==> src/rtl/fifo_defines_pkg.sv <==
// Shared sizing and status types for the sample path between funct_generator and its consumer.
package fifo_defines_pkg;

  localparam int unsigned DATA_WIDTH    = 16;
  localparam int unsigned FIFO_DEPTH    = 16;
  localparam int unsigned FIFO_ADDR     = $clog2(FIFO_DEPTH);
  localparam int unsigned FIFO_AF_LEVEL = 12;

  typedef struct packed {
    logic full;
    logic empty;
    logic almost_full;
    logic overflow;
    logic underflow;
  } fifo_status_t;

endpackage

==> src/rtl/sample_fifo_if.sv <==
// Handshake and status bundle of sample_fifo; slave is the FIFO, master is the producer/consumer side.
interface sample_fifo_if;
  import fifo_defines_pkg::*;

  logic                         clr_i;
  logic                         wr_en_i;
  logic signed [DATA_WIDTH-1:0] wr_data_i;
  logic                         rd_en_i;
  logic signed [DATA_WIDTH-1:0] rd_data_o;
  logic                         rd_valid_o;
  logic                         full_o;
  logic                         empty_o;
  logic                         almost_full_o;
  logic [FIFO_ADDR:0]           count_o;
  logic                         overflow_o;
  logic                         underflow_o;

  modport slave (
    input  clr_i, wr_en_i, wr_data_i, rd_en_i,
    output rd_data_o, rd_valid_o, full_o, empty_o, almost_full_o, count_o,
           overflow_o, underflow_o
  );

  modport master (
    output clr_i, wr_en_i, wr_data_i, rd_en_i,
    input  rd_data_o, rd_valid_o, full_o, empty_o, almost_full_o, count_o,
           overflow_o, underflow_o
  );

endinterface

==> src/rtl/fifo_mem.sv <==
// Simple dual-port RAM: synchronous write, synchronous read into an output register, no reset.
module fifo_mem #(
  parameter int unsigned  DATA_WIDTH = 16,
  parameter int unsigned  DEPTH      = 16,
  localparam int unsigned ADDR       = $clog2(DEPTH)
) (
  input  logic                  clk,
  input  logic                  wr_en,
  input  logic [ADDR-1:0]       wr_addr,
  input  logic [DATA_WIDTH-1:0] wr_data,
  input  logic                  rd_en,
  input  logic [ADDR-1:0]       rd_addr,
  output logic [DATA_WIDTH-1:0] rd_data
);

  logic [DATA_WIDTH-1:0] mem [DEPTH];

  always_ff @(posedge clk) begin
    if (wr_en) begin
      mem[wr_addr] <= wr_data;
    end
  end

  // Read-before-write on an address collision: the oldest word leaves when full.
  always_ff @(posedge clk) begin
    if (rd_en) begin
      rd_data <= mem[rd_addr];
    end
  end

endmodule

==> src/rtl/sample_fifo.sv <==
// Single-clock sample FIFO: owns pointers, occupancy, flags and sticky errors around fifo_mem.
module sample_fifo #(
  parameter int unsigned DATA_WIDTH = fifo_defines_pkg::DATA_WIDTH,
  parameter int unsigned DEPTH      = fifo_defines_pkg::FIFO_DEPTH,
  parameter int unsigned AF_LEVEL   = fifo_defines_pkg::FIFO_AF_LEVEL
) (
  input logic          clk,
  input logic          rst,
  sample_fifo_if.slave bus
);
  import fifo_defines_pkg::*;

  localparam int unsigned ADDR = $clog2(DEPTH);
  localparam int unsigned CW   = ADDR + 1;

  logic [ADDR-1:0]       wr_ptr_q, rd_ptr_q;
  logic [CW-1:0]         count_q, count_d;
  fifo_status_t          status_q, status_d;
  logic                  rd_valid_q;
  logic                  rd_seen_q;
  logic                  wr_acc, rd_acc;
  logic [DATA_WIDTH-1:0] mem_rd_data;

  always_comb begin
    rd_acc = bus.rd_en_i & ~status_q.empty & ~bus.clr_i;
    wr_acc = bus.wr_en_i & (~status_q.full | rd_acc) & ~bus.clr_i;

    count_d = count_q;
    if (bus.clr_i) begin
      count_d = '0;
    end else if (wr_acc && !rd_acc) begin
      count_d = count_q + CW'(1);
    end else if (rd_acc && !wr_acc) begin
      count_d = count_q - CW'(1);
    end

    // Flags follow the next count so they are registered alongside it.
    status_d.full        = (count_d == CW'(DEPTH));
    status_d.empty       = (count_d == '0);
    status_d.almost_full = (count_d >= CW'(AF_LEVEL));
    status_d.overflow    = ~bus.clr_i & (status_q.overflow | (bus.wr_en_i & ~wr_acc));
    status_d.underflow   = ~bus.clr_i & (status_q.underflow | (bus.rd_en_i & status_q.empty));
  end

  always_ff @(posedge clk or posedge rst) begin
    if (rst) begin
      wr_ptr_q   <= '0;
      rd_ptr_q   <= '0;
      count_q    <= '0;
      status_q   <= '{full: 1'b0, empty: 1'b1, almost_full: 1'b0,
                      overflow: 1'b0, underflow: 1'b0};
      rd_valid_q <= 1'b0;
      rd_seen_q  <= 1'b0;
    end else begin
      count_q    <= count_d;
      status_q   <= status_d;
      rd_valid_q <= rd_acc;
      rd_seen_q  <= rd_seen_q | rd_acc;
      if (bus.clr_i) begin
        wr_ptr_q <= '0;
        rd_ptr_q <= '0;
      end else begin
        if (wr_acc) wr_ptr_q <= wr_ptr_q + ADDR'(1);
        if (rd_acc) rd_ptr_q <= rd_ptr_q + ADDR'(1);
      end
    end
  end

  fifo_mem #(
    .DATA_WIDTH (DATA_WIDTH),
    .DEPTH      (DEPTH)
  ) u_mem (
    .clk     (clk),
    .wr_en   (wr_acc),
    .wr_addr (wr_ptr_q),
    .wr_data (bus.wr_data_i),
    .rd_en   (rd_acc),
    .rd_addr (rd_ptr_q),
    .rd_data (mem_rd_data)
  );

  // RAM output is unreset; present zero until the first read after reset.
  assign bus.rd_data_o     = rd_seen_q ? mem_rd_data : '0;
  assign bus.rd_valid_o    = rd_valid_q;
  assign bus.count_o       = count_q;
  assign bus.full_o        = status_q.full;
  assign bus.empty_o       = status_q.empty;
  assign bus.almost_full_o = status_q.almost_full;
  assign bus.overflow_o    = status_q.overflow;
  assign bus.underflow_o   = status_q.underflow;

endmodule

==> src/flat_wrapper.sv <==
// flat-port wrapper written by rule: the top's interface ports become plain ports
module sample_fifo_flat import fifo_defines_pkg::*;
#(
  parameter int unsigned DATA_WIDTH = fifo_defines_pkg::DATA_WIDTH,
  parameter int unsigned DEPTH      = fifo_defines_pkg::FIFO_DEPTH,
  parameter int unsigned AF_LEVEL   = fifo_defines_pkg::FIFO_AF_LEVEL
)
  (clk, rst, bus_clr_i, bus_wr_en_i, bus_wr_data_i, bus_rd_en_i, bus_rd_data_o, bus_rd_valid_o, bus_full_o, bus_empty_o, bus_almost_full_o, bus_count_o, bus_overflow_o, bus_underflow_o);
  sample_fifo_if bus_i ();
  input logic clk;
  input logic rst;
  input wire logic [$bits(bus_i.clr_i)-1:0] bus_clr_i;
  input wire logic [$bits(bus_i.wr_en_i)-1:0] bus_wr_en_i;
  input wire logic [$bits(bus_i.wr_data_i)-1:0] bus_wr_data_i;
  input wire logic [$bits(bus_i.rd_en_i)-1:0] bus_rd_en_i;
  output wire logic [$bits(bus_i.rd_data_o)-1:0] bus_rd_data_o;
  output wire logic [$bits(bus_i.rd_valid_o)-1:0] bus_rd_valid_o;
  output wire logic [$bits(bus_i.full_o)-1:0] bus_full_o;
  output wire logic [$bits(bus_i.empty_o)-1:0] bus_empty_o;
  output wire logic [$bits(bus_i.almost_full_o)-1:0] bus_almost_full_o;
  output wire logic [$bits(bus_i.count_o)-1:0] bus_count_o;
  output wire logic [$bits(bus_i.overflow_o)-1:0] bus_overflow_o;
  output wire logic [$bits(bus_i.underflow_o)-1:0] bus_underflow_o;
  assign bus_i.clr_i = bus_clr_i;
  assign bus_i.wr_en_i = bus_wr_en_i;
  assign bus_i.wr_data_i = bus_wr_data_i;
  assign bus_i.rd_en_i = bus_rd_en_i;
  assign bus_rd_data_o = bus_i.rd_data_o;
  assign bus_rd_valid_o = bus_i.rd_valid_o;
  assign bus_full_o = bus_i.full_o;
  assign bus_empty_o = bus_i.empty_o;
  assign bus_almost_full_o = bus_i.almost_full_o;
  assign bus_count_o = bus_i.count_o;
  assign bus_overflow_o = bus_i.overflow_o;
  assign bus_underflow_o = bus_i.underflow_o;
  sample_fifo #(.DATA_WIDTH(DATA_WIDTH), .DEPTH(DEPTH), .AF_LEVEL(AF_LEVEL)) u_core (.clk(clk), .rst(rst), .bus(bus_i));
endmodule
==> config.mk <==
export PLATFORM = ihp-sg13g2
export DESIGN_NAME = sample_fifo_flat
export DESIGN_NICKNAME = d
export VERILOG_FILES = /design/src/rtl/fifo_defines_pkg.sv /design/src/rtl/sample_fifo_if.sv /design/src/rtl/fifo_mem.sv /design/src/rtl/sample_fifo.sv /design/src/flat_wrapper.sv
export SDC_FILE = /design/constraint.sdc
export NUM_CORES = 1
export LEC_CHECK = 0
export BUFFER_PORTS_ARGS = -buffer_cell sg13g2_buf_2
export CORE_UTILIZATION = 50
export CTS_CLUSTER_SIZE = 7
export DETAILED_ROUTE_END_ITERATION = 8
export PLACE_DENSITY = 0.69
export SYNTH_ARGS = -nofsm -noshare
export SYNTH_HDL_FRONTEND = slang
export SYNTH_SLANG_ARGS = --single-unit
==> constraint.sdc <==
create_clock -name clk -period 1.8 [get_ports clk]
set_input_delay 0.27 -clock clk [delete_from_list [all_inputs] [get_ports clk]]
set_output_delay 0.27 -clock clk [all_outputs]
set_load 0.1 [all_outputs]
==> ihp-sg13g2_excerpts/config.mk <==
# Excerpt of ihp-sg13g2/config.mk
# A value set with ?= is a default, which the design's own settings replace.
export DONT_USE_CELLS += \
sg13g2_lgcp_1 \
sg13g2_sighold \
sg13g2_slgcp_1 \
sg13g2_dfrbp_2
export IO_PLACER_V ?= Metal2
export IO_PLACER_H ?= Metal3
export CORE_MARGIN ?= 17.5
export PLACE_DENSITY ?= 0.65
export MIN_ROUTING_LAYER    ?= Metal2
export MAX_ROUTING_LAYER    ?= Metal5
==> ihp-sg13g2_excerpts/tech.lef <==
# Excerpt of ihp-sg13g2/lef/sg13g2_tech.lef
LAYER Metal2
  TYPE ROUTING ;
  DIRECTION VERTICAL ;
  PITCH 0.48 ;
  WIDTH 0.20 ;
END Metal2
LAYER Metal3
  TYPE ROUTING ;
  DIRECTION HORIZONTAL ;
  PITCH 0.42 ;
  WIDTH 0.20 ;
END Metal3
LAYER Metal4
  TYPE ROUTING ;
  DIRECTION VERTICAL ;
  PITCH 0.48 ;
  WIDTH 0.20 ;
END Metal4
LAYER Metal5
  TYPE ROUTING ;
  DIRECTION HORIZONTAL ;
  PITCH 0.42 ;
  WIDTH 0.20 ;
END Metal5
# Excerpt of ihp-sg13g2/lef/sg13g2_stdcell.lef
SITE CoreSite
  CLASS CORE ;
  SIZE 0.48 BY 3.78 ;
END CoreSite
==> ihp-sg13g2_excerpts/setRC.tcl <==
# Excerpt of ihp-sg13g2/setRC.tcl
# kohm/um and pF/um, for estimates until the routed wires are extracted.
set_layer_rc -layer Metal2 -resistance 2.53519E-03 -capacitance 1.69121E-04
set_layer_rc -layer Metal3 -resistance 1.54329E-03 -capacitance 1.82832E-04
set_layer_rc -layer Metal4 -resistance 6.31424E-04 -capacitance 1.66454E-04
set_layer_rc -layer Metal5 -resistance 6.84051E-04 -capacitance 8.57431E-05
set_wire_rc -signal -resistance 2.07259E-03 -capacitance 1.73072E-04
set_wire_rc -clock -resistance 2.48603E-03 -capacitance 1.44812E-04
==> ihp-sg13g2_excerpts/cells.lib <==
/* An excerpt, not the whole library; the values are those that the flow read. Cells: for some kinds
   of gate, the type with the most total area after synthesis. It also covers part of the worst
   setup path after synthesis. Delay tables are given for some arcs of that path, cut to the rows
   and columns near its slews and loads. Where several tables fit an arc's edges, the slowest sets
   its delay; tables that set no delay on this path are left out. Further tables are examples, with
   their first few index points only. Everything else is left out. */
/* ihp-sg13g2/lib/sg13g2_stdcell_typ_1p20V_25C.lib */
library (sg13g2_stdcell_typ_1p20V_25C) {
  delay_model : table_lookup;
  capacitive_load_unit (1,pf);
  leakage_power_unit : "1pW";
  time_unit : "1ns";
  voltage_unit : "1V";
  input_threshold_pct_fall : 50;
  input_threshold_pct_rise : 50;
  nom_temperature : 25;
  nom_voltage : 1.2;
  output_threshold_pct_fall : 50;
  output_threshold_pct_rise : 50;
  slew_lower_threshold_pct_fall : 20;
  slew_lower_threshold_pct_rise : 20;
  slew_upper_threshold_pct_fall : 80;
  slew_upper_threshold_pct_rise : 80;
  operating_conditions (sg13g2_stdcell_typ_1p20V_25C) {
    process : 1;
    temperature : 25;
    voltage : 1.2;
  }
  power_lut_template (POWER_7x7ds1) {
    variable_1 : input_transition_time;
    variable_2 : total_output_net_capacitance;
  }
  lu_table_template (TIMING_DELAY_7x7ds1) {
    variable_1 : input_net_transition;
    variable_2 : total_output_net_capacitance;
  }
  power_lut_template (passive_POWER_7x1ds1) {
    variable_1 : input_transition_time;
  }
  cell (sg13g2_a21oi_1) {
    area : 9.072;
    cell_leakage_power : 114.477;
    pin (Y) {
      direction : "output";
      function : "!((A1*A2)+B1)";
    }
    pin (A1) {
      direction : "input";
      capacitance : 0.00301392;
      rise_capacitance : 0.00298592;
      fall_capacitance : 0.00304192;
    }
    pin (A2) {
      direction : "input";
      capacitance : 0.00304949;
      rise_capacitance : 0.00309582;
      fall_capacitance : 0.00300316;
    }
    pin (B1) {
      direction : "input";
      capacitance : 0.00287829;
      rise_capacitance : 0.0029488;
      fall_capacitance : 0.00280779;
    }
  }
  cell (sg13g2_a21oi_2) {
    area : 14.5152;
    pin (Y) {
      direction : "output";
      function : "!((A1*A2)+B1)";
      timing () {
        related_pin : "A1";
        timing_sense : negative_unate;
        timing_type : combinational;
        cell_rise (TIMING_DELAY_7x7ds1) {
          index_1 ("0.174, 0.3294, 0.6408, 1.263");
          index_2 ("0.001, 0.0468");
          values ( \
            "0.0802396, 0.238021", \
            "0.0951889, 0.285704", \
            "0.110399, 0.361723", \
            "0.124845, 0.46811" \
          );
        }
      }
    }
    pin (A1) {
      direction : "input";
      capacitance : 0.00581304;
      rise_capacitance : 0.00575811;
      fall_capacitance : 0.00586796;
    }
    pin (A2) {
      direction : "input";
      capacitance : 0.00608028;
      rise_capacitance : 0.00617136;
      fall_capacitance : 0.0059892;
    }
    pin (B1) {
      direction : "input";
      capacitance : 0.00564011;
      rise_capacitance : 0.00578165;
      fall_capacitance : 0.00549856;
    }
  }
  cell (sg13g2_buf_8) {
    area : 23.5872;
    cell_leakage_power : 692.69;
    pin (X) {
      direction : "output";
      function : "A";
      timing () {
        related_pin : "A";
        timing_sense : positive_unate;
        timing_type : combinational;
        cell_rise (TIMING_DELAY_7x7ds1) {
          index_1 ("0.0186, 0.0966");
          index_2 ("0.001, 0.1872");
          values ( \
            "0.0558704, 0.128711", \
            "0.0936785, 0.167695" \
          );
        }
      }
    }
    pin (A) {
      direction : "input";
      capacitance : 0.00856578;
      rise_capacitance : 0.00870885;
      fall_capacitance : 0.00842272;
    }
  }
  cell (sg13g2_dfrbpq_1) {
    area : 48.9888;
    cell_leakage_power : 510.516;
    pin (Q) {
      direction : "output";
      function : "IQ";
      timing () {
        related_pin : "CLK";
        timing_sense : non_unate;
        timing_type : rising_edge;
        cell_fall (TIMING_DELAY_7x7ds1) {
          index_1 ("0.0186, 0.0966");
          index_2 ("0.0648, 0.108, 0.18");
          values ( \
            "0.300859, 0.396453, 0.555453", \
            "0.338701, 0.434144, 0.593605" \
          );
        }
      }
    }
    pin (CLK) {
      direction : "input";
      capacitance : 0.00276968;
      rise_capacitance : 0.00296935;
      fall_capacitance : 0.00253673;
      internal_power () {
        rise_power (passive_POWER_7x1ds1) {
          index_1 ("0.0186, 0.0966, 0.174");
          values ( \
            "0.0110468, 0.0106605, 0.0106869" \
          );
        }
      }
    }
    pin (D) {
      direction : "input";
      capacitance : 0.00141962;
      rise_capacitance : 0.00140953;
      fall_capacitance : 0.00142972;
    }
    pin (RESET_B) {
      direction : "input";
      capacitance : 0.00508666;
      rise_capacitance : 0.00509659;
      fall_capacitance : 0.00507838;
    }
    ff (IQ,IQN) {
      clear : "RESET_B'";
      clocked_on : "CLK";
      next_state : "D";
    }
  }
  cell (sg13g2_mux2_1) {
    area : 18.144;
    cell_leakage_power : 246.339;
    pin (X) {
      direction : "output";
      function : "(!S*A0)+(S*A1)";
      timing () {
        related_pin : "S";
        timing_sense : negative_unate;
        timing_type : combinational;
        when : "(A0 * !A1)";
        cell_fall (TIMING_DELAY_7x7ds1) {
          index_1 ("0.0186, 0.0966");
          index_2 ("0.001, 0.0234, 0.039");
          values ( \
            "0.138607, 0.204684, 0.240811", \
            "0.171992, 0.237997, 0.274246" \
          );
        }
      }
      internal_power () {
        related_pin : "S";
        rise_power (POWER_7x7ds1) {
          index_1 ("0.0186, 0.0966");
          index_2 ("0.001, 0.0234, 0.039");
          values ( \
            "0.00907677, 0.00945737, 0.00948487", \
            "0.00898543, 0.00934673, 0.00940513" \
          );
        }
      }
    }
    pin (A0) {
      direction : "input";
      capacitance : 0.00278055;
      rise_capacitance : 0.00282301;
      fall_capacitance : 0.00273808;
    }
    pin (A1) {
      direction : "input";
      capacitance : 0.00288461;
      rise_capacitance : 0.0029269;
      fall_capacitance : 0.00284232;
    }
    pin (S) {
      direction : "input";
      capacitance : 0.00505031;
      rise_capacitance : 0.00509659;
      fall_capacitance : 0.00500403;
    }
  }
  cell (sg13g2_nand2_2) {
    area : 10.8864;
    pin (Y) {
      direction : "output";
      function : "!(A*B)";
      timing () {
        related_pin : "B";
        timing_sense : negative_unate;
        timing_type : combinational;
        cell_fall (TIMING_DELAY_7x7ds1) {
          index_1 ("0.0966, 0.174");
          index_2 ("0.001, 0.0468");
          values ( \
            "0.0573555, 0.170153", \
            "0.0707263, 0.201703" \
          );
        }
      }
    }
    pin (A) {
      direction : "input";
      capacitance : 0.00559162;
      rise_capacitance : 0.00568422;
      fall_capacitance : 0.00549903;
    }
    pin (B) {
      direction : "input";
      capacitance : 0.00571313;
      rise_capacitance : 0.00595231;
      fall_capacitance : 0.00547395;
    }
  }
  cell (sg13g2_nor2_1) {
    area : 7.2576;
    cell_leakage_power : 82.9235;
    pin (Y) {
      direction : "output";
      function : "!(A+B)";
    }
    pin (A) {
      direction : "input";
      capacitance : 0.00304068;
      rise_capacitance : 0.00301218;
      fall_capacitance : 0.00306918;
    }
    pin (B) {
      direction : "input";
      capacitance : 0.00291906;
      rise_capacitance : 0.00299277;
      fall_capacitance : 0.00284534;
    }
  }
}
# [Use of the excerpt's cells after synthesis]
[synth_cell_usage] lib_cell="dfrbpq_1" count=292 area_um2=14304.7
[synth_cell_usage] lib_cell="mux2_1" count=280 area_um2=5080.3
[synth_cell_usage] lib_cell="buf_8" count=22 area_um2=518.9
[synth_cell_usage] lib_cell="nor2_1" count=42 area_um2=304.8
[synth_cell_usage] lib_cell="a21oi_1" count=31 area_um2=281.2
[synth_cell_usage] lib_cell="nand2_2" count=2 area_um2=21.8
[synth_cell_usage] lib_cell="a21oi_2" count=1 area_um2=14.5
[synth_cell_usage] lib_cell="other types (26)" count=331 area_um2=4508.4
[synth_cell_usage] lib_cell="total" count=1001 area_um2=25034.7

# [Worst setup path after synthesis, arc by arc]
# No wires, ideal clock.
[synth_path_start] kind="reg-to-reg" launch_clock_arrival_ns=0.0000
[synth_path_arcs] lib_cell="dfrbpq_1" arc="CLK to Q" edges="rise to fall" input_transition_ns=0.0000 fanout=4 load_cap_pF=0.1116 arc_delay_ns=0.3954
[synth_path_arcs] lib_cell="a21oi_2" arc="A1 to Y" edges="fall to rise" input_transition_ns=0.3420 fanout=7 load_cap_pF=0.0266 arc_delay_ns=0.2038
[synth_path_arcs] lib_cell="nand2_2" arc="B to Y" edges="rise to fall" input_transition_ns=0.1598 fanout=9 load_cap_pF=0.0362 arc_delay_ns=0.1665
[synth_path_arcs] lib_cell="nor4_2" arc="C to Y" edges="fall to rise" input_transition_ns=0.1289 fanout=1 load_cap_pF=0.0039 arc_delay_ns=0.1394
[synth_path_arcs] lib_cell="buf_4" arc="A to X" edges="rise to rise" input_transition_ns=0.1049 fanout=7 load_cap_pF=0.0393 arc_delay_ns=0.1476
[synth_path_arcs] lib_cell="buf_8" arc="A to X" edges="rise to rise" input_transition_ns=0.0581 fanout=10 load_cap_pF=0.0510 arc_delay_ns=0.0947
[synth_path_arcs] lib_cell="mux2_1" arc="S to X" edges="rise to fall" input_transition_ns=0.0400 fanout=1 load_cap_pF=0.0014 arc_delay_ns=0.1491
[synth_capture] arrival_time_ns=1.2963 required_time_ns=1.6777 path_slack_ns=0.3814

==> flow_summary_export.csv <==
group,metric,value,unit
clock_tree,cts_setup_buffers,0,
die,die_h,259,um
logic_synthesis,ys_seq_area_share,57.1,%
placement,gp_congestion,0.454,
timing,setup_viol,0,
die,io-pin-count,48,
power,switching_share,20.3,%
clock_tree,postCtsHoldBufs,0,
clock_tree,numCtsBuffers,51,
worst_setup_path,endpoint_kind,"register",
worst_setup_path,critPathRequiredTime,1990,ps
timing,slew-limit-headroom,84.2,%
worst_setup_path,critPathSlowestCell,"buf_1",
detailed_routing,dr.pass1.iters,4,
timing,tightest_slew,397,ps
logic_synthesis,netlist_instances,1001,
timing,post-route-min-period,1620,ps
detailed_routing,wl,45500,um
detailed_routing,wl_per_cell,32.2,um
cells_and_area,post-route-util,61.0,%
timing,drv_fanout,0,
worst_setup_path,rr_worst_depth,6,
job,drv_cap,0,
power,p_per_area,643,mW/mm2
power,p_leak,1410,nW
detailed_routing,avgViaCountPerCell,5.88,
power,combPwrFrac,13.5,%
grt,antenna_found_initial,0,
grt,grt.total_usage,9.02,%
logic_synthesis,synth_warnings,1,
worst_setup_path,worstPathArrival,1810,ps
clock_tree,clkTransAtPathRegs,20,ps
cells_and_area,layout_common_cells,"292 x dfrbpq_1, 280 x mux2_1, 272 x tiehi, 105 x buf_1, 75 x buf_2",
clock_tree,cts_resized,0,
clock_tree,clock_path_buffers,3,
worst_setup_path,path_depth,6,
detailed_routing,ant_nets,0,
power,clockPowerShare,32.4,%
power,power_frac_seq,54.1,%
detailed_routing,vias,8326,
detailed_routing,drt_iter0_markers,320,
logic_synthesis,avgSynthCellArea,25.0,um2
die,start_util,51.2,%
power,power.total,0.0192,W
placement,hpwl,33900,um
worst_setup_path,cp-start-kind,"register",
placement,place_inst,1357,
worst_setup_path,crit_family,"simple AND/OR/NAND/NOR gates",
timing,rsz0062_at_grt,"false",
worst_setup_path,crit_fanout,7,
worst_hold_path,hold_path.class,"input pin to register",
die,placeableCoreArea,0.0489,mm2
cells_and_area,final_cells,1415,
grt,grt-ovfl-total,0,
logic_synthesis,synthesis.area,0.0250,mm2
power,p_sw,0.00390,W
timing,finalSetupTns,0,ps
cells_and_area,areaGrowthSynthToFinish,19.3,%
logic_synthesis,yosysUniqueCellTypes,33,
cells_and_area,drive_gt1_share,11.0,%
clock_tree,cts_tree,"built",
power,p_int,0.0153,W
die,chipWidth,259,um
die,n_tap_cell,0,
logic_synthesis,ys_ff_latch,292,
timing,final_hold_viol_count,0,
worst_setup_path,crit_chain,"nand2_2 -> a21oi_2 -> nand4_1 -> nor2_1 -> buf_1 -> mux2_1",
cells_and_area,fin_nets,1431,
timing,max_freq,619,MHz
die,dieArea,0.0670,mm2
timing,slew_violations,0,
status,status,"complete, no violations",
cells_and_area,final_common_cell,"dfrbpq_1",
timing,period_share,89.8,%
clock_tree,root_buffer,"buf_8",
die,rows,58,
worst_setup_path,path_buf_inv,1,
detailed_routing,drc,0,
worst_setup_path,critPathMaxStageDelay,250,ps
worst_hold_path,whs_path_depth,2,
clock_tree,ctsHtreeMaxLevel,3,
clock_tree,clock-sinks,292,
cells_and_area,diodes,0,
grt,grt_pass1_wl,68500,um
grt,grt_pass1_vias,9162,
timing,fin_skew,15.9,ps
worst_setup_path,critPathKind,"register to register",
power,vdd_ir_drop_max,0.00847,V
clock_tree,clock_latency,320,ps
grt,grt_max_degree,9,
placement,io_buffers,47,
## worst reg2reg max path, delay by kind of cell, from the launching register on
kind | cells | stage delay (ps)
AO/OA/AOI/OAI | 1 | 200
buffers and inverters | 1 | 250
flip-flops | 1 | 230
multiplexers | 1 | 210
AND/OR/NAND/NOR | 3 | 610
## area by class of cell
class / instances / area (um2)
fill: 2281 / 19100
sequential: 292 / 14300
multi-input combinational: 585 / 9400
clock buffer: 57 / 2390
tie: 272 / 1970
timing repair buffer: 195 / 1720
inverter: 13 / 70.8
clock inverter: 1 / 7.26
## power groups by stage
stage / clock, W / sequential [W] / combinational [W]
after floorplan: 0 / 0.0104 / 0.00201
after global placement: 0 / 0.0104 / 0.00257
after detailed placement: 0 / 0.0105 / 0.00259
after CTS: 0.00626 / 0.0104 / 0.00261
after global routing: 0.00649 / 0.0105 / 0.00277
final: 0.00623 / 0.0104 / 0.00259
## metal layers
metal   track usage, %  wire [um]  vias to the layer above
Metal2            21.5      23800                     3845
Metal4               0        620                        0
Metal5               0          0                        -
Metal3            15.2      21100                       82
Metal1               -          -                     4399
## logic make-up after synthesis
logic type,synth area share [%]
compound gates,3.25
xor+xnor,0.696
buf+inv,5.28
flops,57.1
mux,27.8
other cells,0.0290
simple gates,5.85
## sequential cells by signal, indices dropped and copies added, names as in the netlist
name and count:
u_core.u_mem.mem 256, u_core.u_mem.rd_data 16, u_core.bus.count_o 5, u_core.rd_ptr_q 4, u_core.wr_ptr_q 4, u_core.bus.almost_full_o 1, u_core.bus.empty_o 1, u_core.bus.full_o 1
u_core.bus.overflow_o 1, u_core.bus.rd_valid_o 1, u_core.bus.underflow_o 1, u_core.rd_seen_q 1
## metrics by stage
step / hold slack, ps / cell area, um2 / worst slack, ps
finish: 133 / 29900 / 183
global route: 107 / 29900 / 46.7
CTS: 111 / 29900 / 183
detailed placement: 278 / 27500 / 95.6
global placement: 273 / 27500 / 143
floorplan: 279 / 27000 / 381
## worst paths after layout
check	start	endpoint	slack (ps)
max in group asynchronous	rst	u_core.bus.count_o[3]$_DFF_PP0_	1240
hold reg to reg	u_core.bus.underflow_o$_DFF_PP0_	u_core.bus.underflow_o$_DFF_PP0_	290
hold / removal	bus_clr_i	u_core.bus.overflow_o$_DFF_PP0_	130
min in group asynchronous	rst	u_core.bus.overflow_o$_DFF_PP0_	250
setup reg to reg	u_core.bus.empty_o$_DFF_PP1_	u_core.u_mem.mem[6][14]$_DFFE_PP_	180
setup / recovery	u_core.bus.empty_o$_DFF_PP1_	u_core.u_mem.mem[6][14]$_DFFE_PP_	180
## cells in the mapped netlist (all sizes together)
library cell / n / area, um2
a21o: 1 / 12.7
a21oi: 32 / 296
a221oi: 11 / 160
a22oi: 11 / 119
and2: 18 / 163
and3: 3 / 38.1
buf: 110 / 1250
dfrbpq: 292 / 14300
inv: 13 / 70.8
mux2: 280 / 5080
mux4: 49 / 1870
nand2: 24 / 181
nand2b: 17 / 154
nand3: 9 / 81.6
nand3b: 1 / 12.7
nand4: 5 / 54.4
nor2: 42 / 305
nor2b: 19 / 172
nor3: 14 / 127
nor4: 5 / 98.0
o21ai: 25 / 227
or2: 4 / 36.3
or3: 2 / 25.4
or4: 1 / 14.5
tiehi: 1 / 7.26
xnor2: 9 / 131
xor2: 3 / 43.5
Note: power is estimated with default switching activity, not from simulation.
